**config.mk**
```make
export PLATFORM = ihp-sg13g2
export DESIGN_NAME = bira_ctrl
export DESIGN_NICKNAME = d
export VERILOG_FILES = /design/src/rtl/bira_pkg.sv /design/src/rtl/bira_sol_packer.sv /design/src/rtl/bira_ctrl.sv
export SDC_FILE = /design/constraint.sdc
export NUM_CORES = 1
export LEC_CHECK = 0
export ABC_CLOCK_PERIOD_IN_PS = 1600
export BUFFER_PORTS_ARGS = -buffer_cell sg13g2_buf_1
export CAP_MARGIN = 20
export CELL_PAD_IN_SITES_DETAIL_PLACEMENT = 0
export CELL_PAD_IN_SITES_GLOBAL_PLACEMENT = 1
export CORE_MARGIN = 20
export CORE_UTILIZATION = 40
export CTS_BUF_LIST = sg13g2_buf_4
export DETAILED_ROUTE_END_ITERATION = 8
export GPL_ROUTABILITY_DRIVEN = 0
export GPL_TIMING_DRIVEN = 0
export HOLD_SLACK_MARGIN = 0.12
export PLACE_DENSITY = 0.83
export SYNTH_ARGS = -nofsm -noshare
export SYNTH_HDL_FRONTEND = slang
export SYNTH_SLANG_ARGS = --single-unit
```
**constraint.sdc**
```tcl
create_clock -name clk -period 1.6 [get_ports clk]
set_input_delay 0.16 -clock clk [delete_from_list [all_inputs] [get_ports clk]]
set_output_delay 0.16 -clock clk [all_outputs]
set_load 0.1 [all_outputs]
```
**src/rtl/bira_pkg.sv**
```systemverilog
// bira_pkg: shared constants, state encoding and decode helpers for the BIRA controller.
// Consumers: bira_ctrl, bira_sol_packer.
package bira_pkg;

    localparam int unsigned PCAM         = 8;
    localparam int unsigned NPCAM        = 30;
    localparam int unsigned ADDR_W       = 10;
    localparam int unsigned BANK_W       = 2;
    localparam int unsigned PIDX_W       = 3;
    localparam int unsigned NIDX_W       = 5;
    localparam int unsigned SOL_W        = 16;

    localparam int unsigned SOL_ADDR_LSB = 0;
    localparam int unsigned SOL_BANK_LSB = 10;
    localparam int unsigned SOL_RC_BIT   = 12;
    localparam int unsigned SOL_IDX_LSB  = 13;

    typedef enum logic [2:0] {
        ST_COLLECT,
        ST_FLUSH,
        ST_SEARCH,
        ST_CHECK,
        ST_EMIT,
        ST_DONE
    } state_t;

    // Row/column spare counts are kept pre-decremented, matching the RLSS encoding.
    typedef struct packed {
        logic [1:0] rows_m1;
        logic [1:0] cols_m1;
        logic [3:0] total;
    } spare_cfg_t;

    function automatic spare_cfg_t decode_spares(input logic [1:0] ss);
        spare_cfg_t c;
        case (ss)
            2'b01:   c = '{rows_m1: 2'd2, cols_m1: 2'd2, total: 4'd6};
            2'b10:   c = '{rows_m1: 2'd3, cols_m1: 2'd3, total: 4'd8};
            default: c = '{rows_m1: 2'd1, cols_m1: 2'd1, total: 4'd4};
        endcase
        return c;
    endfunction

    function automatic logic [PCAM-1:0] used_mask(input logic [3:0] cnt);
        logic [PCAM:0] m;
        m = (9'd1 << cnt) - 9'd1;
        return m[PCAM-1:0];
    endfunction

    function automatic logic [PIDX_W-1:0] lowest_set(input logic [PCAM-1:0] v);
        logic [PIDX_W-1:0] idx;
        idx = '0;
        for (int unsigned i = PCAM; i > 0; i--) begin
            if (v[i-1]) idx = PIDX_W'(i - 1);
        end
        return idx;
    endfunction

endpackage

```
**src/rtl/bira_sol_packer.sv**
```systemverilog
// bira_sol_packer: per-orientation spare usage counters and repair-solution word build.
module bira_sol_packer
    import bira_pkg::*;
(
    input  logic              clk,
    input  logic              rst,
    input  logic              clr,
    input  logic              step,
    input  logic              rc,
    input  logic [BANK_W-1:0] bank,
    input  logic [ADDR_W-1:0] row,
    input  logic [ADDR_W-1:0] col,
    output logic [SOL_W-1:0]  word
);

    logic [2:0] row_used;
    logic [2:0] col_used;

    always_ff @(posedge clk or negedge rst) begin
        if (!rst) begin
            row_used <= '0;
            col_used <= '0;
        end else if (clr) begin
            row_used <= '0;
            col_used <= '0;
        end else if (step) begin
            if (rc) col_used <= col_used + 3'd1;
            else    row_used <= row_used + 3'd1;
        end
    end

    // The index field carries the spare number before this word consumes it.
    always_comb begin
        word = '0;
        word[SOL_IDX_LSB +: 3]       = rc ? col_used : row_used;
        word[SOL_RC_BIT]             = rc;
        word[SOL_BANK_LSB +: BANK_W] = bank;
        word[SOL_ADDR_LSB +: ADDR_W] = rc ? col : row;
    end

endmodule

```
**src/rtl/bira_ctrl.sv**
```systemverilog
// bira_ctrl: BIRA sequencer - fault classification, spare candidate search, solution emit.
// Build option BIRA_DUP_FILTER_EN drops faults whose row and column hit the same pivot.
module bira_ctrl
    import bira_pkg::*;
(
    input  logic              clk,
    input  logic              rst,
    input  logic [1:0]        spare_struct,
    input  logic              test_end,
    input  logic              fault_detect,
    input  logic [ADDR_W-1:0] row_add_in,
    input  logic [ADDR_W-1:0] col_add_in,
    input  logic [BANK_W-1:0] bank_in,
    input  logic [PCAM-1:0]   pcam_row_hit,
    input  logic [PCAM-1:0]   pcam_col_hit,
    input  logic [BANK_W-1:0] pv_bank,
    input  logic [ADDR_W-1:0] pv_row,
    input  logic [ADDR_W-1:0] pv_col,
    input  logic              signal_valid,
    output logic              pcam_wr,
    output logic [PIDX_W-1:0] pcam_idx,
    output logic              npcam_wr,
    output logic [NIDX_W-1:0] npcam_idx,
    output logic [PIDX_W-1:0] npcam_ptr,
    output logic [ADDR_W-1:0] wr_row,
    output logic [ADDR_W-1:0] wr_col,
    output logic [BANK_W-1:0] wr_bank,
    output logic [PIDX_W-1:0] pv_rd_idx,
    output logic [PCAM-1:0]   DSSS,
    output logic [3:0]        RLSS,
    output logic              early_term,
    output logic              repair,
    output logic              done,
    output logic              sol_valid,
    output logic [SOL_W-1:0]  solution
);

    state_t            state_q, state_d;
    spare_cfg_t        cfg;
    logic [3:0]        pcam_cnt;
    logic [NIDX_W-1:0] npcam_cnt;
    logic [PCAM-1:0]   cand;
    logic [PCAM-1:0]   mask;
    logic [PIDX_W-1:0] emit_idx;
    logic              emit_last;
    logic [PCAM-1:0]   byp_row, byp_col, row_hit, col_hit;
    logic              take_fault, any_hit, drop;
    logic              new_pivot, new_np, overflow, do_pwr, do_nwr;
    logic [SOL_W-1:0]  pack_word;

    // Fault classification; the entry being written this cycle is not yet in the CAM.
    always_comb begin
        cfg     = decode_spares(spare_struct);
        mask    = used_mask(pcam_cnt);
        byp_row = '0;
        byp_col = '0;
        if (pcam_wr) begin
            byp_row[pcam_idx] = (wr_row == row_add_in);
            byp_col[pcam_idx] = (wr_col == col_add_in);
        end
        row_hit    = pcam_row_hit | byp_row;
        col_hit    = pcam_col_hit | byp_col;
        any_hit    = |(row_hit | col_hit);
`ifdef BIRA_DUP_FILTER_EN
        drop       = |(row_hit & col_hit);
`else
        drop       = 1'b0;
`endif
        take_fault = (state_q == ST_COLLECT) && fault_detect;
        new_pivot  = take_fault && !any_hit;
        new_np     = take_fault && any_hit && !drop;
        overflow   = (new_pivot && (pcam_cnt == cfg.total)) ||
                     (new_np && (npcam_cnt == NIDX_W'(NPCAM)));
        do_pwr     = new_pivot && !overflow;
        do_nwr     = new_np && !overflow;
        emit_last  = ({1'b0, emit_idx} == (pcam_cnt - 4'd1));
    end

    always_ff @(posedge clk or negedge rst) begin
        if (!rst) state_q <= ST_COLLECT;
        else      state_q <= state_d;
    end

    always_comb begin
        state_d = state_q;
        case (state_q)
            ST_COLLECT: if (overflow)                state_d = ST_DONE;
                        else if (test_end)           state_d = ST_FLUSH;
            ST_FLUSH:   state_d = (pcam_cnt == '0) ? ST_DONE : ST_SEARCH;
            ST_SEARCH:  state_d = ST_CHECK;
            ST_CHECK:   if (signal_valid)            state_d = ST_EMIT;
                        else if (cand == mask)       state_d = ST_DONE;
                        else                         state_d = ST_SEARCH;
            ST_EMIT:    if (emit_last)               state_d = ST_DONE;
            default:    state_d = ST_DONE;
        endcase
    end

    always_ff @(posedge clk or negedge rst) begin
        if (!rst) begin
            pcam_wr    <= 1'b0;
            npcam_wr   <= 1'b0;
            pcam_idx   <= '0;
            npcam_idx  <= '0;
            npcam_ptr  <= '0;
            wr_row     <= '0;
            wr_col     <= '0;
            wr_bank    <= '0;
            pcam_cnt   <= '0;
            npcam_cnt  <= '0;
            cand       <= '0;
            emit_idx   <= '0;
            early_term <= 1'b0;
            repair     <= 1'b0;
        end else begin
            pcam_wr  <= do_pwr;
            npcam_wr <= do_nwr;
            if (do_pwr) begin
                pcam_idx <= pcam_cnt[PIDX_W-1:0];
                pcam_cnt <= pcam_cnt + 4'd1;
            end
            if (do_nwr) begin
                npcam_idx <= npcam_cnt;
                npcam_ptr <= lowest_set(row_hit | col_hit);
                npcam_cnt <= npcam_cnt + 5'd1;
            end
            if (do_pwr || do_nwr) begin
                wr_row  <= row_add_in;
                wr_col  <= col_add_in;
                wr_bank <= bank_in;
            end
            case (state_q)
                ST_COLLECT: if (overflow) early_term <= 1'b1;
                ST_FLUSH: begin
                    cand <= '0;
                    if (pcam_cnt == '0) repair <= 1'b1;
                end
                ST_CHECK: begin
                    if (signal_valid)      emit_idx <= '0;
                    else if (cand != mask) cand     <= cand + 8'd1;
                end
                ST_EMIT: begin
                    if (emit_last) repair   <= 1'b1;
                    else           emit_idx <= emit_idx + 3'd1;
                end
                default: ;
            endcase
        end
    end

    bira_sol_packer u_packer (
        .clk  (clk),
        .rst  (rst),
        .clr  (state_q != ST_EMIT),
        .step (state_q == ST_EMIT),
        .rc   (DSSS[emit_idx]),
        .bank (pv_bank),
        .row  (pv_row),
        .col  (pv_col),
        .word (pack_word)
    );

    always_comb begin
        done      = (state_q == ST_DONE);
        sol_valid = (state_q == ST_EMIT);
        pv_rd_idx = emit_idx;
        DSSS      = cand & mask;
        RLSS      = {cfg.rows_m1, cfg.cols_m1};
        solution  = sol_valid ? pack_word : '0;
    end

endmodule

```
**ihp-sg13g2_excerpts/config.mk**
```make
# From ihp-sg13g2/config.mk (excerpt)
# A value set with ?= is a default, which the design's own settings replace.
export DONT_USE_CELLS += \
sg13g2_lgcp_1 \
sg13g2_sighold \
sg13g2_slgcp_1 \
sg13g2_dfrbp_2
export IO_PLACER_V ?= Metal2
export IO_PLACER_H ?= Metal3
export CORE_MARGIN ?= 17.5
export PLACE_DENSITY ?= 0.65
export MIN_ROUTING_LAYER    ?= Metal2
export MAX_ROUTING_LAYER    ?= Metal5
```
**ihp-sg13g2_excerpts/tech.lef**
```lef
# From ihp-sg13g2/lef/sg13g2_tech.lef (excerpt)
LAYER Metal2
  TYPE ROUTING ;
  DIRECTION VERTICAL ;
  PITCH 0.48 ;
  WIDTH 0.20 ;
END Metal2
LAYER Metal3
  TYPE ROUTING ;
  DIRECTION HORIZONTAL ;
  PITCH 0.42 ;
  WIDTH 0.20 ;
END Metal3
LAYER Metal4
  TYPE ROUTING ;
  DIRECTION VERTICAL ;
  PITCH 0.48 ;
  WIDTH 0.20 ;
END Metal4
LAYER Metal5
  TYPE ROUTING ;
  DIRECTION HORIZONTAL ;
  PITCH 0.42 ;
  WIDTH 0.20 ;
END Metal5
# From ihp-sg13g2/lef/sg13g2_stdcell.lef (excerpt)
SITE CoreSite
  CLASS CORE ;
  SIZE 0.48 BY 3.78 ;
END CoreSite
```
**ihp-sg13g2_excerpts/setRC.tcl**
```tcl
# From ihp-sg13g2/setRC.tcl (excerpt)
# Resistance in kohm and capacitance in pF, per um of wire. Final timing uses extracted values instead.
set_layer_rc -layer Metal2 -resistance 2.53519E-03 -capacitance 1.69121E-04
set_layer_rc -layer Metal3 -resistance 1.54329E-03 -capacitance 1.82832E-04
set_layer_rc -layer Metal4 -resistance 6.31424E-04 -capacitance 1.66454E-04
set_layer_rc -layer Metal5 -resistance 6.84051E-04 -capacitance 8.57431E-05
set_wire_rc -signal -resistance 2.07259E-03 -capacitance 1.73072E-04
set_wire_rc -clock -resistance 2.48603E-03 -capacitance 1.44812E-04
```
**ihp-sg13g2_excerpts/cells.lib**
```liberty
/* An excerpt, not the whole library; the values are those that the flow read. Cells: for some kinds
   of gate, the type with the most total area after synthesis (run 1). It also covers part of the
   worst setup path after synthesis (run 1). Some of that path's arcs have their delay table, with
   only the index points near the path's slews and loads. Where several tables fit an arc's edges,
   the slowest sets its delay; tables that set no delay on this path are left out. Further tables
   are examples, with their first few index points only. Everything else is left out. */
/* ihp-sg13g2/lib/sg13g2_stdcell_typ_1p20V_25C.lib */
library (sg13g2_stdcell_typ_1p20V_25C) {
  delay_model : table_lookup;
  capacitive_load_unit (1,pf);
  leakage_power_unit : "1pW";
  time_unit : "1ns";
  voltage_unit : "1V";
  nom_temperature : 25;
  nom_voltage : 1.2;
  operating_conditions (sg13g2_stdcell_typ_1p20V_25C) {
    process : 1;
    temperature : 25;
    voltage : 1.2;
  }
  lu_table_template (TIMING_DELAY_7x7ds1) {
    variable_1 : input_net_transition;
    variable_2 : total_output_net_capacitance;
  }
  power_lut_template (passive_POWER_7x1ds1) {
    variable_1 : input_transition_time;
  }
  cell (sg13g2_a21oi_1) {
    area : 9.072;
    pin (Y) {
      direction : "output";
      function : "!((A1*A2)+B1)";
      max_capacitance : 0.3;
      timing () {
        related_pin : "A2";
        timing_sense : negative_unate;
        timing_type : combinational;
        cell_rise (TIMING_DELAY_7x7ds1) {
          index_1 ("0.0186, 0.0966");
          index_2 ("0.039, 0.0648, 0.108");
          values ( \
            "0.276798, 0.42621, 0.675843", \
            "0.310125, 0.459486, 0.709508" \
          );
        }
      }
    }
    pin (A1) {
      direction : "input";
      capacitance : 0.00301392;
    }
    pin (A2) {
      direction : "input";
      capacitance : 0.00304949;
    }
    pin (B1) {
      direction : "input";
      capacitance : 0.00287829;
    }
  }
  cell (sg13g2_buf_1) {
    area : 7.2576;
    pin (X) {
      direction : "output";
      function : "A";
      max_capacitance : 0.3;
      timing () {
        related_pin : "A";
        timing_sense : positive_unate;
        timing_type : combinational;
        cell_rise (TIMING_DELAY_7x7ds1) {
          index_1 ("0.3294, 0.6408");
          index_2 ("0.001, 0.0234, 0.039, 0.0648");
          values ( \
            "0.132908, 0.202704, 0.246186, 0.317797", \
            "0.172056, 0.249008, 0.292117, 0.363637" \
          );
        }
      }
    }
    pin (A) {
      direction : "input";
      capacitance : 0.00226339;
    }
  }
  cell (sg13g2_dfrbpq_1) {
    area : 48.9888;
    cell_leakage_power : 510.516;
    pin (Q) {
      direction : "output";
      function : "IQ";
      max_capacitance : 0.3;
      timing () {
        related_pin : "CLK";
        timing_sense : non_unate;
        timing_type : rising_edge;
        cell_rise (TIMING_DELAY_7x7ds1) {
          index_1 ("0.0186, 0.0966, 0.174");
          index_2 ("0.039, 0.0648, 0.108, 0.18");
          values ( \
            "0.264872, 0.336742, 0.456284, 0.655461", \
            "0.303134, 0.374646, 0.494267, 0.693571", \
            "0.328671, 0.400172, 0.519756, 0.718981" \
          );
        }
      }
    }
    pin (CLK) {
      direction : "input";
      capacitance : 0.00276968;
      internal_power () {
        rise_power (passive_POWER_7x1ds1) {
          index_1 ("0.0186, 0.0966");
          values ( \
            "0.0110468, 0.0106605" \
          );
        }
      }
    }
    pin (D) {
      direction : "input";
      capacitance : 0.00141962;
    }
    pin (RESET_B) {
      direction : "input";
      capacitance : 0.00508666;
    }
    ff (IQ,IQN) {
      clear : "RESET_B'";
      clocked_on : "CLK";
      next_state : "D";
    }
  }
  cell (sg13g2_mux2_1) {
    area : 18.144;
    cell_leakage_power : 246.339;
    pin (X) {
      direction : "output";
      function : "(!S*A0)+(S*A1)";
      max_capacitance : 0.3;
    }
    pin (A0) {
      direction : "input";
      capacitance : 0.00278055;
    }
    pin (A1) {
      direction : "input";
      capacitance : 0.00288461;
    }
    pin (S) {
      direction : "input";
      capacitance : 0.00505031;
    }
  }
  cell (sg13g2_mux4_1) {
    area : 38.1024;
    pin (X) {
      direction : "output";
      function : "(A0*(!S0*!S1))+(A1*(S0*!S1))+(A2*(!S0*S1))+(A3*(S0*S1))";
      max_capacitance : 0.3;
      timing () {
        related_pin : "S0";
        timing_sense : negative_unate;
        timing_type : combinational;
        when : "(A2 * !A3 * S1)";
        cell_fall (TIMING_DELAY_7x7ds1) {
          index_1 ("0.0966, 0.174");
          index_2 ("0.001, 0.0234");
          values ( \
            "0.234428, 0.315231", \
            "0.259685, 0.3404" \
          );
        }
      }
    }
    pin (A0) {
      direction : "input";
      capacitance : 0.0027824;
    }
    pin (A1) {
      direction : "input";
      capacitance : 0.00275974;
    }
    pin (A2) {
      direction : "input";
      capacitance : 0.00278105;
    }
    pin (A3) {
      direction : "input";
      capacitance : 0.00284281;
    }
    pin (S0) {
      direction : "input";
      capacitance : 0.00824878;
    }
    pin (S1) {
      direction : "input";
      capacitance : 0.00501805;
    }
  }
  cell (sg13g2_nand2_1) {
    area : 7.2576;
    cell_leakage_power : 81.2456;
    pin (Y) {
      direction : "output";
      function : "!(A*B)";
      max_capacitance : 0.3;
    }
    pin (A) {
      direction : "input";
      capacitance : 0.00288593;
    }
    pin (B) {
      direction : "input";
      capacitance : 0.00297812;
    }
  }
  cell (sg13g2_nand2b_1) {
    area : 9.072;
    pin (Y) {
      direction : "output";
      function : "!(!A_N*B)";
      max_capacitance : 0.3;
      timing () {
        related_pin : "A_N";
        timing_sense : positive_unate;
        timing_type : combinational;
        cell_fall (TIMING_DELAY_7x7ds1) {
          index_1 ("0.0186, 0.0966");
          index_2 ("0.001, 0.0234");
          values ( \
            "0.0626503, 0.158686", \
            "0.0948581, 0.191487" \
          );
        }
      }
    }
    pin (A_N) {
      direction : "input";
      capacitance : 0.00224218;
    }
    pin (B) {
      direction : "input";
      capacitance : 0.00302537;
    }
  }
  cell (sg13g2_xnor2_1) {
    area : 14.5152;
    cell_leakage_power : 194.767;
    pin (Y) {
      direction : "output";
      function : "!(A^B)";
      max_capacitance : 0.3;
    }
    pin (A) {
      direction : "input";
      capacitance : 0.00562179;
    }
    pin (B) {
      direction : "input";
      capacitance : 0.00508831;
    }
  }
}
```
## After elaboration in Yosys (flattened, before gate mapping)

Index checks and enable logic that the tools add are counted.

| word-level totals | value |
|---|---|
| register bits after elaboration | 66 |
| latch bits | 0 |
| RAM bits | 0 |
| memory bits (read-only) | 0 |
| input port bits | 67 |
| word-level logic and storage cells | 125 |
| memories | 0 |

| cells by class | value |
|---|---|
| $add $sub $neg | 8 |
| multipliers | 0 |
| div/mod/pow operators | 0 |
| $lt $le $gt $ge | 3 |
| eq/ne operators | 23 |
| shifts and indexed selects | 1 |
| mux-type cells | 40 |
| bitwise logic cells | 6 |
| reduce and logical (&&, ||, !) cells | 27 |

Operator list:

| kind | number |
|---|---|
| $mux W3 | 23 |
| $mux W8 | 4 |
| $pmux W8 S2 | 2 |
| $and A8 B8 Y8 | 3 |
| $or A8 B8 Y8 | 3 |
| $eq A10 B10 Y1 | 2 |
| $mux W16 | 1 |
| $pmux W3 S5 | 1 |
| $mux W10 | 1 |
| $ne A2 B2 Y1 const B | 5 |
| $reduce_bool A2 Y1 | 5 |
| $add A3 B1 Y3 const B | 3 |
| $reduce_and A3 Y1 | 3 |
| $add A8 B1 Y8 const B | 1 |
| $eq A8 B8 Y1 | 1 |
| $logic_and A1 B1 Y1 | 8 |
| $lt A3 B4 Y1 const B | 2 |
| $ne A8 B8 Y1 | 1 |
| $reduce_and A2 Y1 | 4 |
| $reduce_or A8 Y1 | 1 |
| $shl A1 B4 Y8 const A | 1 |
| $sub A8 B1 Y8 const B | 1 |
| $eq A3 B2 Y1 const B | 2 |
| $eq A3 B3 Y1 const B | 2 |
| other kinds (21) | 28 |

## Depth between registers and ports, before layout

Gate-level depths: netlist (run 1).

| depth | value |
|---|---|
| depth after elaboration | 16 |
| mapped depth | 11 |
| depth with buffers taken out | 8 |

## Modules after synthesis

A second synthesis (run 1) with hierarchy kept.

| unflattened totals | value |
|---|---|
| cell total of the unflattened synthesis | 462 |
| area, all modules | 7500.4 um2 |

By module, submodules not included:

| module | instances | cells each | area each (um2) |
|---|---|---|---|
| bira_ctrl | 1 | 418 | 6702.1 |
| bira_sol_packer | 1 | 44 | 798.3 |

## Worst setup path before layout (run 1)

OpenSTA, ideal clock, no wires.

| timing path | value |
|---|---|
| path type | reg-to-output |
| start point | reg emit_idx[2], in the netlist pv_rd_idx[2] |
| end point | out solution[14] |
| arrival time | 1.925 ns |
| slack | -0.485 ns |
| stages on the path, launching flop included | 7 |
| cell sequence | dfrbpq_1 > buf_1 > mux4_1 > mux2_1 > buf_1 > nand2b_1 > a21oi_1 |

| between the ends | value |
|---|---|
| cells in the longest elaborated chain, start to end | 4 |

Ends and longest elaborated chain:

| what | RTL line | RTL |
|---|---|---|
| start, declared | bira_ctrl.sv:44 | `logic [PIDX_W-1:0] emit_idx;` |
| start signal, assigned | bira_ctrl.sv:144 | `else emit_idx <= emit_idx + 3'd1;` |
| $bmux W1 S3 | bira_ctrl.sv:156 | `.rc (DSSS[emit_idx]),` |
| $mux W1 (not written as such) | bira_ctrl.sv:156 |  |
| $mux W3 | bira_sol_packer.sv:35 | `word[SOL_IDX_LSB +: 3] = rc ? col_used : row_used;` |
| $mux W16 | bira_ctrl.sv:169 | `solution = sol_valid ? pack_word : '0;` |
| end, declared | bira_ctrl.sv:35 | `output logic [SOL_W-1:0] solution` |

No other way between the ends. The select of a mux whose other input is x is not followed.

## Worst setup path after layout (run 1)

| timing path | value |
|---|---|
| start point | reg pcam_cnt[3] |
| end point | out solution[2] |

| between the ends | value |
|---|---|
| cells in the longest elaborated chain, start to end | 7 |

Ends and longest elaborated chain:

| what | RTL line | RTL |
|---|---|---|
| start, declared | bira_ctrl.sv:40 | `logic [3:0] pcam_cnt;` |
| start signal, assigned | bira_ctrl.sv:120 | `pcam_cnt <= pcam_cnt + 4'd1;` |
| $shl A1 B4 Y8 | bira_pkg.sv:46 | `m = (9'd1 << cnt) - 9'd1;` |
| $sub A8 B1 Y8 | bira_pkg.sv:46 |  |
| $and A8 B8 Y8 | bira_ctrl.sv:167 | `DSSS = cand & mask;` |
| $bmux W1 S3 | bira_ctrl.sv:156 |  |
| $mux W1 (not written as such) | bira_ctrl.sv:156 |  |
| $mux W10 | bira_sol_packer.sv:38 | `word[SOL_ADDR_LSB +: ADDR_W] = rc ? col : row;` |
| $mux W16 | bira_ctrl.sv:169 |  |

No other way between the ends. The select of a mux whose other input is x is not followed.

## Cells and area after synthesis (run 1), for the excerpt's cell types

Instances and area:

| cell type | number | total area (um2) |
|---|---|---|
| dfrbpq_1 | 66 | 3233.3 |
| mux2_1 | 27 | 489.9 |
| xnor2_1 | 29 | 420.9 |
| nand2_1 | 45 | 326.6 |
| a21oi_1 | 31 | 281.2 |
| nand2b_1 | 23 | 208.7 |
| buf_1 | 16 | 116.1 |
| mux4_1 | 2 | 76.2 |
| types not in the excerpt (28) | 232 | 2340.5 |
| total | 471 | 7493.4 |

## Cell delays on the worst setup path before layout (run 1)

OpenSTA, ideal clock, no wires.

| start of the path | value |
|---|---|
| path type | reg-to-output |
| clock arrival at the launching flip-flop | 0.0000 ns |

Arc by arc:

| cell type | timing arc | edge in and out | input slew (ns) | output load (pF) | arc delay (ns) | arrival at the output (ns) |
|---|---|---|---|---|---|---|
| dfrbpq_1 | CLK->Q | rise->rise | 0.0000 | 0.1023 | 0.4314 | 0.4314 |
| buf_1 | A->X | rise->rise | 0.4194 | 0.0300 | 0.2346 | 0.6660 |
| mux4_1 | S0->X | rise->fall | 0.1333 | 0.0028 | 0.2531 | 0.9190 |
| mux2_1 | A1->X | fall->fall | 0.0390 | 0.0092 | 0.1328 | 1.0518 |
| buf_1 | A->X | fall->fall | 0.0557 | 0.0276 | 0.1336 | 1.1854 |
| nand2b_1 | A_N->Y | fall->fall | 0.0926 | 0.0030 | 0.1018 | 1.2873 |
| a21oi_1 | A2->Y | fall->rise | 0.0367 | 0.1000 | 0.6374 | 1.9247 |

| at the end point | value |
|---|---|
| arrival time | 1.9247 ns |
| data required time | 1.4400 ns |
| slack | -0.4847 ns |

==> results of run 1 <==
==> placed cells by master (no fill, tap or decap), types with 3 or more instances in the layout <==
cell type	instances
nor2_2	5
or4_1	8
or3_1	7
buf_1	212
nor4_2	3
inv_1	42
nor3_1	7
nand2_2	14
buf_4	18
or2_1	5
dfrbpq_1	41
nor4_1	3
nand2b_1	21
and2_1	10
a21o_1	7
a21oi_2	18
xor2_1	13
mux2_1	26
nor2b_1	3
mux2_2	3
a221oi_1	5
nand4_1	8
and3_1	4
dfrbpq_2	25
nor3_2	7
nand3_1	17
a21oi_1	14
dlygate4sd3_1	25
a21o_2	3
buf_16	16
buf_8	35
buf_2	18
o21ai_1	26
xnor2_1	29
nand2_1	31
nor2_1	32
==> state kept, by name, indices dropped and copies added, names as in the netlist <==
register,flops
wr_col,10
wr_row,10
cand,8
npcam_cnt,5
npcam_idx,5
pcam_cnt,4
npcam_ptr,3
pcam_idx,3
pv_rd_idx,3
state_q,3
u_packer.col_used,3
u_packer.row_used,3
wr_bank,2
early_term,1
npcam_wr,1
pcam_wr,1
repair,1
==> where the power goes <==
part | internal (mW) | switching (mW)
sequential | 2.44 | 0.0906
combinational | 0.498 | 1.02
clock | 0.415 | 0.448
==> repair_timing <==
item / 4_1_cts / 5_1_grt
setup buffers: 78 / 47
endpoints found under the hold margin: 24 / 0
hold buffers: 25 / 0
pin swaps: 55 / 46
setup endpoints to repair: 57 / 69
gates resized for setup: 121 / 68
gates cloned: 0 / 0
==> stage by stage <==
stage | utilization | hold slack, ns | worst slack (ns) | instance area (um^2)
final | 0.6326 | 0.1588 | -0.3806 | 11410
after global routing | 0.6326 | 0.1394 | -0.5062 | 11410
after CTS | 0.6049 | 0.1514 | -0.4026 | 10910
after detailed placement | 0.4945 | 0.2786 | -0.9024 | 8918
after global placement | 0.4820 | 0.2743 | -0.4475 | 8693
after floorplan | - | 0.2570 | 0.002332 | 7706
==> logic make-up (layout without fill, tap and decap cells) <==
group | after synthesis | in the layout | synth area share
AO/OA/AOI/OAI | 74 | 74 | 0.09927
XOR/XNOR | 42 | 42 | 0.08136
flip-flops | 66 | 66 | 0.4315
AND/OR/NAND/NOR | 193 | 193 | 0.2327
buffers and inverters | 65 | 369 | 0.07433
multiplexers | 31 | 31 | 0.08087
==> layer usage <==
layer / GRT usage / share of wire / up-vias / wire length, um
Metal5: 0 / 0.00058 / - / 12
Metal4: 0.001753 / 0.026 / 3 / 549
Metal3: 0.1254 / 0.38 / 108 / 7934
Metal2: 0.2415 / 0.59 / 2052 / 12370
Metal1: - / - / 2237 / -
==> worst max-delay path, stage by stage (launching register included) <==
cell	delay, ns
dfrbpq_2	0.19
buf_8	0.08
buf_16	0.07
buf_8	0.07
o21ai_1	0.16
mux4_1	0.21
mux2_2	0.15
buf_8	0.10
buf_16	0.07
buf_16	0.06
buf_16	0.07
nand2_2	0.05
a21oi_2	0.11
buf_8	0.14
==> worst paths after layout <==
kind                                                from                  endpoint  depth (start not counted)
worst max-delay path             pcam_cnt[3]$_DFFE_PN0P_               solution[2]                         13
worst min-delay path                            test_end    state_q[0]$_DFFE_PN0P_                          3
worst max register to register   pcam_cnt[3]$_DFFE_PN0P_       cand[6]$_DFFE_PN0P_                         13
worst min register to register  npcam_ptr[1]$_DFFE_PN0P_  npcam_ptr[1]$_DFFE_PN0P_                          2
max in group asynchronous                            rst   pcam_cnt[1]$_DFFE_PN0P_                          4
min in group asynchronous                            rst   pcam_idx[2]$_DFFE_PN0P_                          2
==> layout make-up <==
type,count,area share
buffer,24,0.03483
clock inverter,15,0.007157
inverter,30,0.01511
sequential,66,0.2874
clock buffer,17,0.02163
timing repair buffer,283,0.2874
multi-input combinational,340,0.3465
==> out/results.ini, run 1 <==
[outcome]
outcome=complete, but fails checks
failed_checks=fanout limit, setup timing

[sta]
tns_ns=-5.856
fanout_violations=1
rsz0062_at_grt=yes
slew_headroom=0.8251
setup_viol=37
final.min_clock_period_ns=1.981
fin_ws_ns=-0.3806
max_freq_ghz=0.5049
clock_skew_ns=0.01129
slew_violations=0
timing.final.crit_share=1.238
hold_violations=0
worstMarginPinSlew_ns=0.4386

[drt]
drtIter0Drc=167
drc=0
antenna_left=0
wirelength_um=20870
dr.pass1.iters=4
vias_per_cell=5.677
vias=4400
wl_per_cell_um=26.93

[placement]
place_inst=638
io_buffers=136
post-dp-hpwl_um=14850

[cts]
cts.sinks=66
cts_buffer_depth=2
cts_tree=built
root_buffer=buf_4
clkTransAtPathRegs_ns=0.04
h-tree-depth=4
cts_inserted_buffers=17
clock_latency_ns=0.29

[logic_synthesis]
ys_seq_area_frac=0.4315
yosys.cell_count.top_type=dfrbpq_1
synth_top_cell_area_share=0.4315
ys_ff_latch=66
ys.flop_type=dfrbpq_1
syn_nets=538
synth.area.top_cells=dfrbpq_1 43%, mux2_1 6.5%, xnor2_1 5.6%
ys_types=36
netlist.top_cell.by_area=dfrbpq_1
post_synth_most_frequent_cells=66 x dfrbpq_1, 45 x nand2_1, 36 x nor2_1
synth_warnings=1
syn_area_per_cell_um2=15.91
syn_area_um2=7493
syn-instance-count=471

[hold_path]
hold_class=in -> reg

[run]
cap_violations=0

[critical_path]
critPathMaxFanout=8
reg2reg_slack_ns=-0.10
path_class=reg -> out
required_ns=1.44
cp-start-kind=register
endpoint_kind=output pin
crit_arrival_ns=1.82

[power_and_ir_drop]
power.density_nw_per_um2=430.8
fin_total_pwr_mw=4.915
ir_worst_vdd_v=0.005176
power.leakage_nw=508.9

[floorplanning]
coreArea_um2=18040
die_area_um2=31280
taps=0
initial_core_util=0.4155
die_h_um=176.9
ioPinCount=137
die_w_um=176.9
rows=35

[grt]
antenna_found_initial=0
grt_usage=0.08858
grt_pass1_wl_um=31210
overflow=0
grt_max_degree=17
grt_pass1_vias=4464

[final_layout]
regArea_um2=3279
num_antenna_cells=0
n_fill_cell=922
layout.cells.non_filler=775
area_growth_pct=52.25
drive_above_1_share=0.2219
multi_input_area_um2=3954
nNetsFinal=829

Power figures use the tool's default switching activity.
==> run 2, diff against run 1 <==
--- a/config.mk
+++ b/config.mk
@@ -7,12 +7,12 @@
 export LEC_CHECK = 0
 export ABC_CLOCK_PERIOD_IN_PS = 1600
 export BUFFER_PORTS_ARGS = -buffer_cell sg13g2_buf_1
-export CAP_MARGIN = 20
+export CAP_MARGIN = 30
 export CELL_PAD_IN_SITES_DETAIL_PLACEMENT = 0
 export CELL_PAD_IN_SITES_GLOBAL_PLACEMENT = 1
 export CORE_MARGIN = 20
 export CORE_UTILIZATION = 40
-export CTS_BUF_LIST = sg13g2_buf_4
+export CTS_BUF_LIST = sg13g2_buf_16
 export DETAILED_ROUTE_END_ITERATION = 8
 export GPL_ROUTABILITY_DRIVEN = 0
 export GPL_TIMING_DRIVEN = 0
==> constraint.sdc (replaced) <==
create_clock -name clk -period 1.6 [get_ports clk]
set_input_delay 0.32 -clock clk [delete_from_list [all_inputs] [get_ports clk]]
set_output_delay 0.32 -clock clk [all_outputs]
set_load 0.1 [all_outputs]
==> run 2 against run 1 <==
Compared with the run above:
- the flow still finishes with violations (fanout limit, setup timing)
- maximum frequency shrank 2.6%
- cell count shrank 4.3%
- worst hold slack gained 0.13 ns
- clock skew shrank 0.0028 ns
- global-route usage shrank 0.31 points
- non-clock buffer count shrank 33
- worst setup slack lost 0.053 ns
- via count shrank 3.9%
- total power grew 27%
- wire length shrank 2.3%
- critical path type unchanged
==> out/results.ini, run 2 (synthesized netlist as in run 1, its figures left out) <==
[drt]
antenna_left=0
wirelength_um=20380
dr.pass1.iters=4
wl_metal2_um=11770
route.metal3.wl_um=7755
routed-wl-metal4_um=853
vias_per_cell=5.697
wl_per_cell_um=27.47
drc=0
vias=4227
drtIter0Drc=210

[grt]
overflow=0
grt_usage=0.08546
grt_pass1_wl_um=30290
antenna_found_initial=0
grt_max_degree=17
grt_pass1_vias=4404

[sta]
tns_ns=-6.844
max_freq_ghz=0.4917
slew_headroom=0.8229
fin_ws_ns=-0.4338
slew_violations=0
hold_violations=0
timing.final.crit_share=1.271
clock_skew_ns=0.008451
fanout_violations=1
final.min_clock_period_ns=2.034
setup_viol=38
worstMarginPinSlew_ns=0.4440
rsz0062_at_grt=yes

[cts]
cts.sinks=66
h-tree-depth=4
cts_buffer_depth=2
clock_latency_ns=0.21
holdBufCountCts=0
cts_tree=built
clkTransAtPathRegs_ns=0.02
cts_inserted_buffers=17
root_buffer=buf_16

[outcome]
failed_checks=fanout limit, setup timing
outcome=complete, but fails checks

[final_layout]
finalInstanceArea_um2=11450
num_antenna_cells=0
n_fill_cell=889
final_common_cell=buf_1
drive_above_1_share=0.2305
reg_top3=wr_col x10, wr_row x10, cand x8
layout_common_cells=200 x buf_1, 41 x inv_1, 41 x dfrbpq_1, 38 x buf_8, 34 x nor2_1
area_growth_pct=52.83
nNetsFinal=796

[critical_path]
reg2reg_slack_ns=-0.09
cp-start-kind=register
r2r_cells=16
required_ns=1.28
reg2reg_to=wr_row[0]$_DFFE_PN0P_
path_class=reg -> out
r2r_start=pcam_cnt[1]$_DFFE_PN0P_
critPathMaxFanout=7
crit_arrival_ns=1.71
endpoint_kind=output pin

[floorplanning]
initial_core_util=0.4155
die_area_um2=31280
die_h_um=176.9
coreArea_um2=18040
taps=0
rows=35
die_w_um=176.9
ioPinCount=137

[hold_path]
hold_class=reg -> reg
min-delay-start=npcam_ptr[2]$_DFFE_PN0P_
worstHoldEndpoint=npcam_ptr[2]$_DFFE_PN0P_
hold_depth=2

[power_and_ir_drop]
ir_worst_vdd_v=0.008491
sw_frac_of_total=0.2781
clock_power_share=0.350
seqPwrFrac=0.408
internal_power_mw=4.503
power_frac_comb=0.242
power.leakage_nw=520.9
switchingPower_mw=1.734
power.density_nw_per_um2=544.7

[placement]
post-dp-hpwl_um=14710
io_buffers=136
placedInstanceArea_um2=9014

[run]
cap_violations=0

run 2: cell types whose count changed in the layout (fill, tap and decap cells not counted), sizes merged:
cell	delta
dlygate4sd3	-25
buf	-8
run 2: power groups by stage:
stage / clock (mW) / combinational [mW] / sequential, mW
6_report: 2.18 / 1.51 / 2.54
5_1_grt: 2.27 / 1.60 / 2.55
4_1_cts: 2.21 / 1.47 / 2.54
3_5_place_dp: 0 / 1.36 / 2.56
3_3_place_gp: 0 / 1.31 / 2.56
2_1_floorplan: 0 / 0.736 / 2.87
run 2: worst max-delay path: stages, from the launching register on:
cell and delay, ns:
dfrbpq_2 0.22, buf_1 0.09, and3_1 0.13, o21ai_1 0.11, mux4_1 0.21, mux2_2 0.19
buf_8 0.10, buf_16 0.08, buf_8 0.07, nand2b_1 0.09, a21oi_2 0.09, buf_8 0.12
run 2: final cells by class:
| cell class | instances | area (um^2) | share of cell area |
|---|---|---|---|
| Buffer | 24 | 384.7 | 0.03359 |
| Timing Repair Buffer | 250 | 2840 | 0.2479 |
| Clock buffer | 17 | 771.1 | 0.06733 |
| Sequential cell | 66 | 3279 | 0.2863 |
| Clock inverter | 15 | 81.65 | 0.007129 |
| Multi-Input combinational cell | 340 | 3923 | 0.3425 |
| Inverter | 30 | 174.2 | 0.01521 |
run 2: metal layers:
layer / part of all wire / global-route usage
Metal2: 0.58 / 0.2332
Metal3: 0.38 / 0.1177
Metal4: 0.042 / 0.005844
Metal5: 0 / 0
run 2: through the flow:
step	setup WS, ns	power (mW)	hold WS [ns]	std cells	util
2_1_floorplan	-0.1370	3.602	0.2669	471	-
3_3_place_gp	-0.5783	3.870	0.2712	607	0.4873
3_5_place_dp	-0.9877	3.912	0.2799	638	0.4998
4_1_cts	-0.4356	6.225	0.2775	742	0.6187
5_1_grt	-0.5114	6.423	0.3037	742	0.6350
6_report	-0.4338	6.238	0.2888	742	0.6350
run 2: worst max path at each step:
stage,from,endpoint,slack [ns],cells past startpoint
floorplan,pcam_cnt[0]$_DFFE_PN0P_,solution[14],-0.14,10
global placement,rst,u_packer.row_used[2]$_DFFE_PN0P_,-0.58,1
detailed placement,pcam_cnt[0]$_DFFE_PN0P_,solution[14],-0.99,14
CTS,pcam_cnt[3]$_DFFE_PN0P_,solution[14],-0.44,13
global route,pcam_cnt[2]$_DFFE_PN0P_,solution[4],-0.51,12
finish,pcam_cnt[1]$_DFFE_PN0P_,solution[4],-0.43,11
run 2: repair_timing:
item	4_1_cts	5_1_grt
setup endpoints to repair	59	74
pin swaps	45	32
hold endpoints to repair	0	0
resized for setup	125	53
setup buffers	86	31
==> run 3, diff against run 2 <==
--- a/config.mk
+++ b/config.mk
@@ -5,19 +5,19 @@
 export SDC_FILE = /design/constraint.sdc
 export NUM_CORES = 1
 export LEC_CHECK = 0
-export ABC_CLOCK_PERIOD_IN_PS = 1600
+export ABC_CLOCK_PERIOD_IN_PS = 1670
 export BUFFER_PORTS_ARGS = -buffer_cell sg13g2_buf_1
 export CAP_MARGIN = 30
 export CELL_PAD_IN_SITES_DETAIL_PLACEMENT = 0
 export CELL_PAD_IN_SITES_GLOBAL_PLACEMENT = 1
 export CORE_MARGIN = 20
-export CORE_UTILIZATION = 40
+export CORE_UTILIZATION = 37
 export CTS_BUF_LIST = sg13g2_buf_16
 export DETAILED_ROUTE_END_ITERATION = 8
 export GPL_ROUTABILITY_DRIVEN = 0
 export GPL_TIMING_DRIVEN = 0
 export HOLD_SLACK_MARGIN = 0.12
-export PLACE_DENSITY = 0.83
+export PLACE_DENSITY = 0.81
 export SYNTH_ARGS = -nofsm -noshare
 export SYNTH_HDL_FRONTEND = slang
 export SYNTH_SLANG_ARGS = --single-unit
==> constraint.sdc (replaced) <==
create_clock -name clk -period 1.67 [get_ports clk]
set_input_delay 0.334 -clock clk [delete_from_list [all_inputs] [get_ports clk]]
set_output_delay 0.334 -clock clk [all_outputs]
set_load 0.1 [all_outputs]
==> run 3 against run 2 <==
Compared with the run above:
- the run still ends with fanout limit, setup timing unresolved
- register-to-register slack gained 0.08 ns
- global-route usage is 0.53 points lower
- largest cell class unchanged
- largest power group unchanged
- die area increased by 6.2%
- wire length down 3.2%
- clock skew fell by 0.0023 ns
- total power is 4.6% lower
- non-clock buffer count decreased by 4
- first-iteration DRC count up 2.4%
- worst hold slack lost 0.0034 ns
==> out/results.ini, run 3 (synthesized netlist as in run 1, its figures left out) <==
[sta]
timing.final.crit_share=1.227
final.min_clock_period_ns=2.049
fin_ws_ns=-0.3792
setup_viol=24
fanout_violations=1
tns_ns=-5.202
rsz0062_at_grt=yes
worstMarginPinSlew_ns=0.4592
slew_headroom=0.8169
hold_violations=0
max_freq_ghz=0.4880
slew_violations=0
clock_skew_ns=0.006199

[floorplanning]
die_area_um2=33240
die_h_um=182.3
coreArea_um2=19330
die_w_um=182.3
taps=0
ioPinCount=137
initial_core_util=0.3876
rows=36

[drt]
wirelength_um=19730
wl_per_cell_um=26.73
drtIter0Drc=215
drc=0
dr.pass1.iters=4
vias=4227
vias_per_cell=5.728
antenna_left=0

[final_layout]
area_growth_pct=49.22
reg_top3=wr_col x10, wr_row x10, cand x8
nNetsFinal=792
num_antenna_cells=0
n_fill_cell=1053
layout_common_cells=203 x buf_1, 42 x inv_1, 40 x dfrbpq_1, 34 x nor2_1, 33 x buf_8
final_common_cell=buf_1
drive_above_1_share=0.2222

[critical_path]
cp-start-kind=register
critPathLaunch=pcam_cnt[2]$_DFFE_PN0P_
crit_arrival_ns=1.72
endpoint_kind=output pin
reg2reg_slack_ns=-0.01
r2r_start=wr_row[4]$_DFFE_PN0P_
critPathMaxFanout=8
reg2reg_to=wr_col[2]$_DFFE_PN0P_
required_ns=1.34
path_class=reg -> out
r2r_cells=13

[power_and_ir_drop]
power.density_nw_per_um2=532.3
fin_total_pwr_mw=5.952
power.leakage_nw=599.1
ir_worst_vdd_v=0.01029

[hold_path]
worstHoldEndpoint=npcam_idx[3]$_DFFE_PN0P_
min-delay-start=npcam_idx[3]$_DFFE_PN0P_
hold_class=reg -> reg
hold_depth=2

[grt]
grt_pass1_vias=4350
antenna_found_initial=0
grt_usage=0.08012
overflow=0
grt_pass1_wl_um=30230
grt_max_degree=17

[cts]
cts_inserted_buffers=17
cts.sinks=66
root_buffer=buf_16
cts_tree=built
clock_latency_ns=0.21
clkTransAtPathRegs_ns=0.02
cts_buffer_depth=2
h-tree-depth=4

[placement]
post-dp-hpwl_um=15150
io_buffers=136

[outcome]
failed_checks=fanout limit, setup timing
outcome=complete, but fails checks

[run]
cap_violations=0

-- run 3: repair_timing --
action / CTS / global route
setup endpoints to repair: 52 / 54
gates resized for setup: 106 / 43
setup buffers: 77 / 24
pin swaps: 42 / 32
hold buffers: 0 / 0
-- run 3: how the worst max path moves through the flow --
stage                                                   to  slack, ns  cells after the start
after floorplan                               solution[14]      -0.08                     10
after global placement    u_packer.row_used[2]$_DFFE_PN0P_      -0.57                      1
after detailed placement                       solution[3]      -0.95                     14
after CTS                                      solution[3]      -0.39                     13
after global routing                           solution[5]      -0.47                     12
final                                          solution[5]      -0.38                     12
-- run 3: cell type report --
| type | instances | area [um^2] | area share |
|---|---|---|---|
| Inverter | 30 | 176.0 | 0.01574 |
| Multi-Input combinational cell | 340 | 3928 | 0.3513 |
| Buffer | 27 | 440.9 | 0.03943 |
| Clock inverter | 15 | 81.65 | 0.007302 |
| Timing Repair Buffer | 243 | 2504 | 0.2239 |
| Sequential cell | 66 | 3280 | 0.2934 |
| Clock buffer | 17 | 771.1 | 0.06896 |
-- run 3: worst max-delay path, cell delays in order (launching register included) --
cell,delay (ns)
dfrbpq_2,0.21
or2_2,0.16
buf_2,0.09
o21ai_1,0.12
mux4_1,0.20
mux2_2,0.14
buf_8,0.09
buf_16,0.07
buf_16,0.06
buf_16,0.07
nand2_2,0.05
a21oi_2,0.10
buf_8,0.14
-- run 3: layer usage --
layer	GRT usage	routed length, um
Metal5	0	0
Metal4	0	783
Metal3	0.1103	7403
Metal2	0.2236	11540
-- run 3: where the power goes --
part	switching [mW]	internal (mW)
clock network	0.598	1.49
logic	0.966	0.458
registers	0.0873	2.35
total	1.65	4.30
-- run 3: stage by stage --
stage / worst slack (ns) / hold slack [ns] / util / cell area [um^2] / std cells
3_5_place_dp: -0.9514 / 0.2805 / 0.4666 / 9021 / 639
2_1_floorplan: -0.08105 / 0.2669 / - / 7802 / 471
4_1_cts: -0.3912 / 0.2854 / 0.5712 / 11040 / 739
6_report: -0.3792 / 0.2854 / 0.5784 / 11180 / 738
5_1_grt: -0.4749 / 0.3049 / 0.5784 / 11180 / 738
3_3_place_gp: -0.5661 / 0.2736 / 0.4546 / 8789 / 607
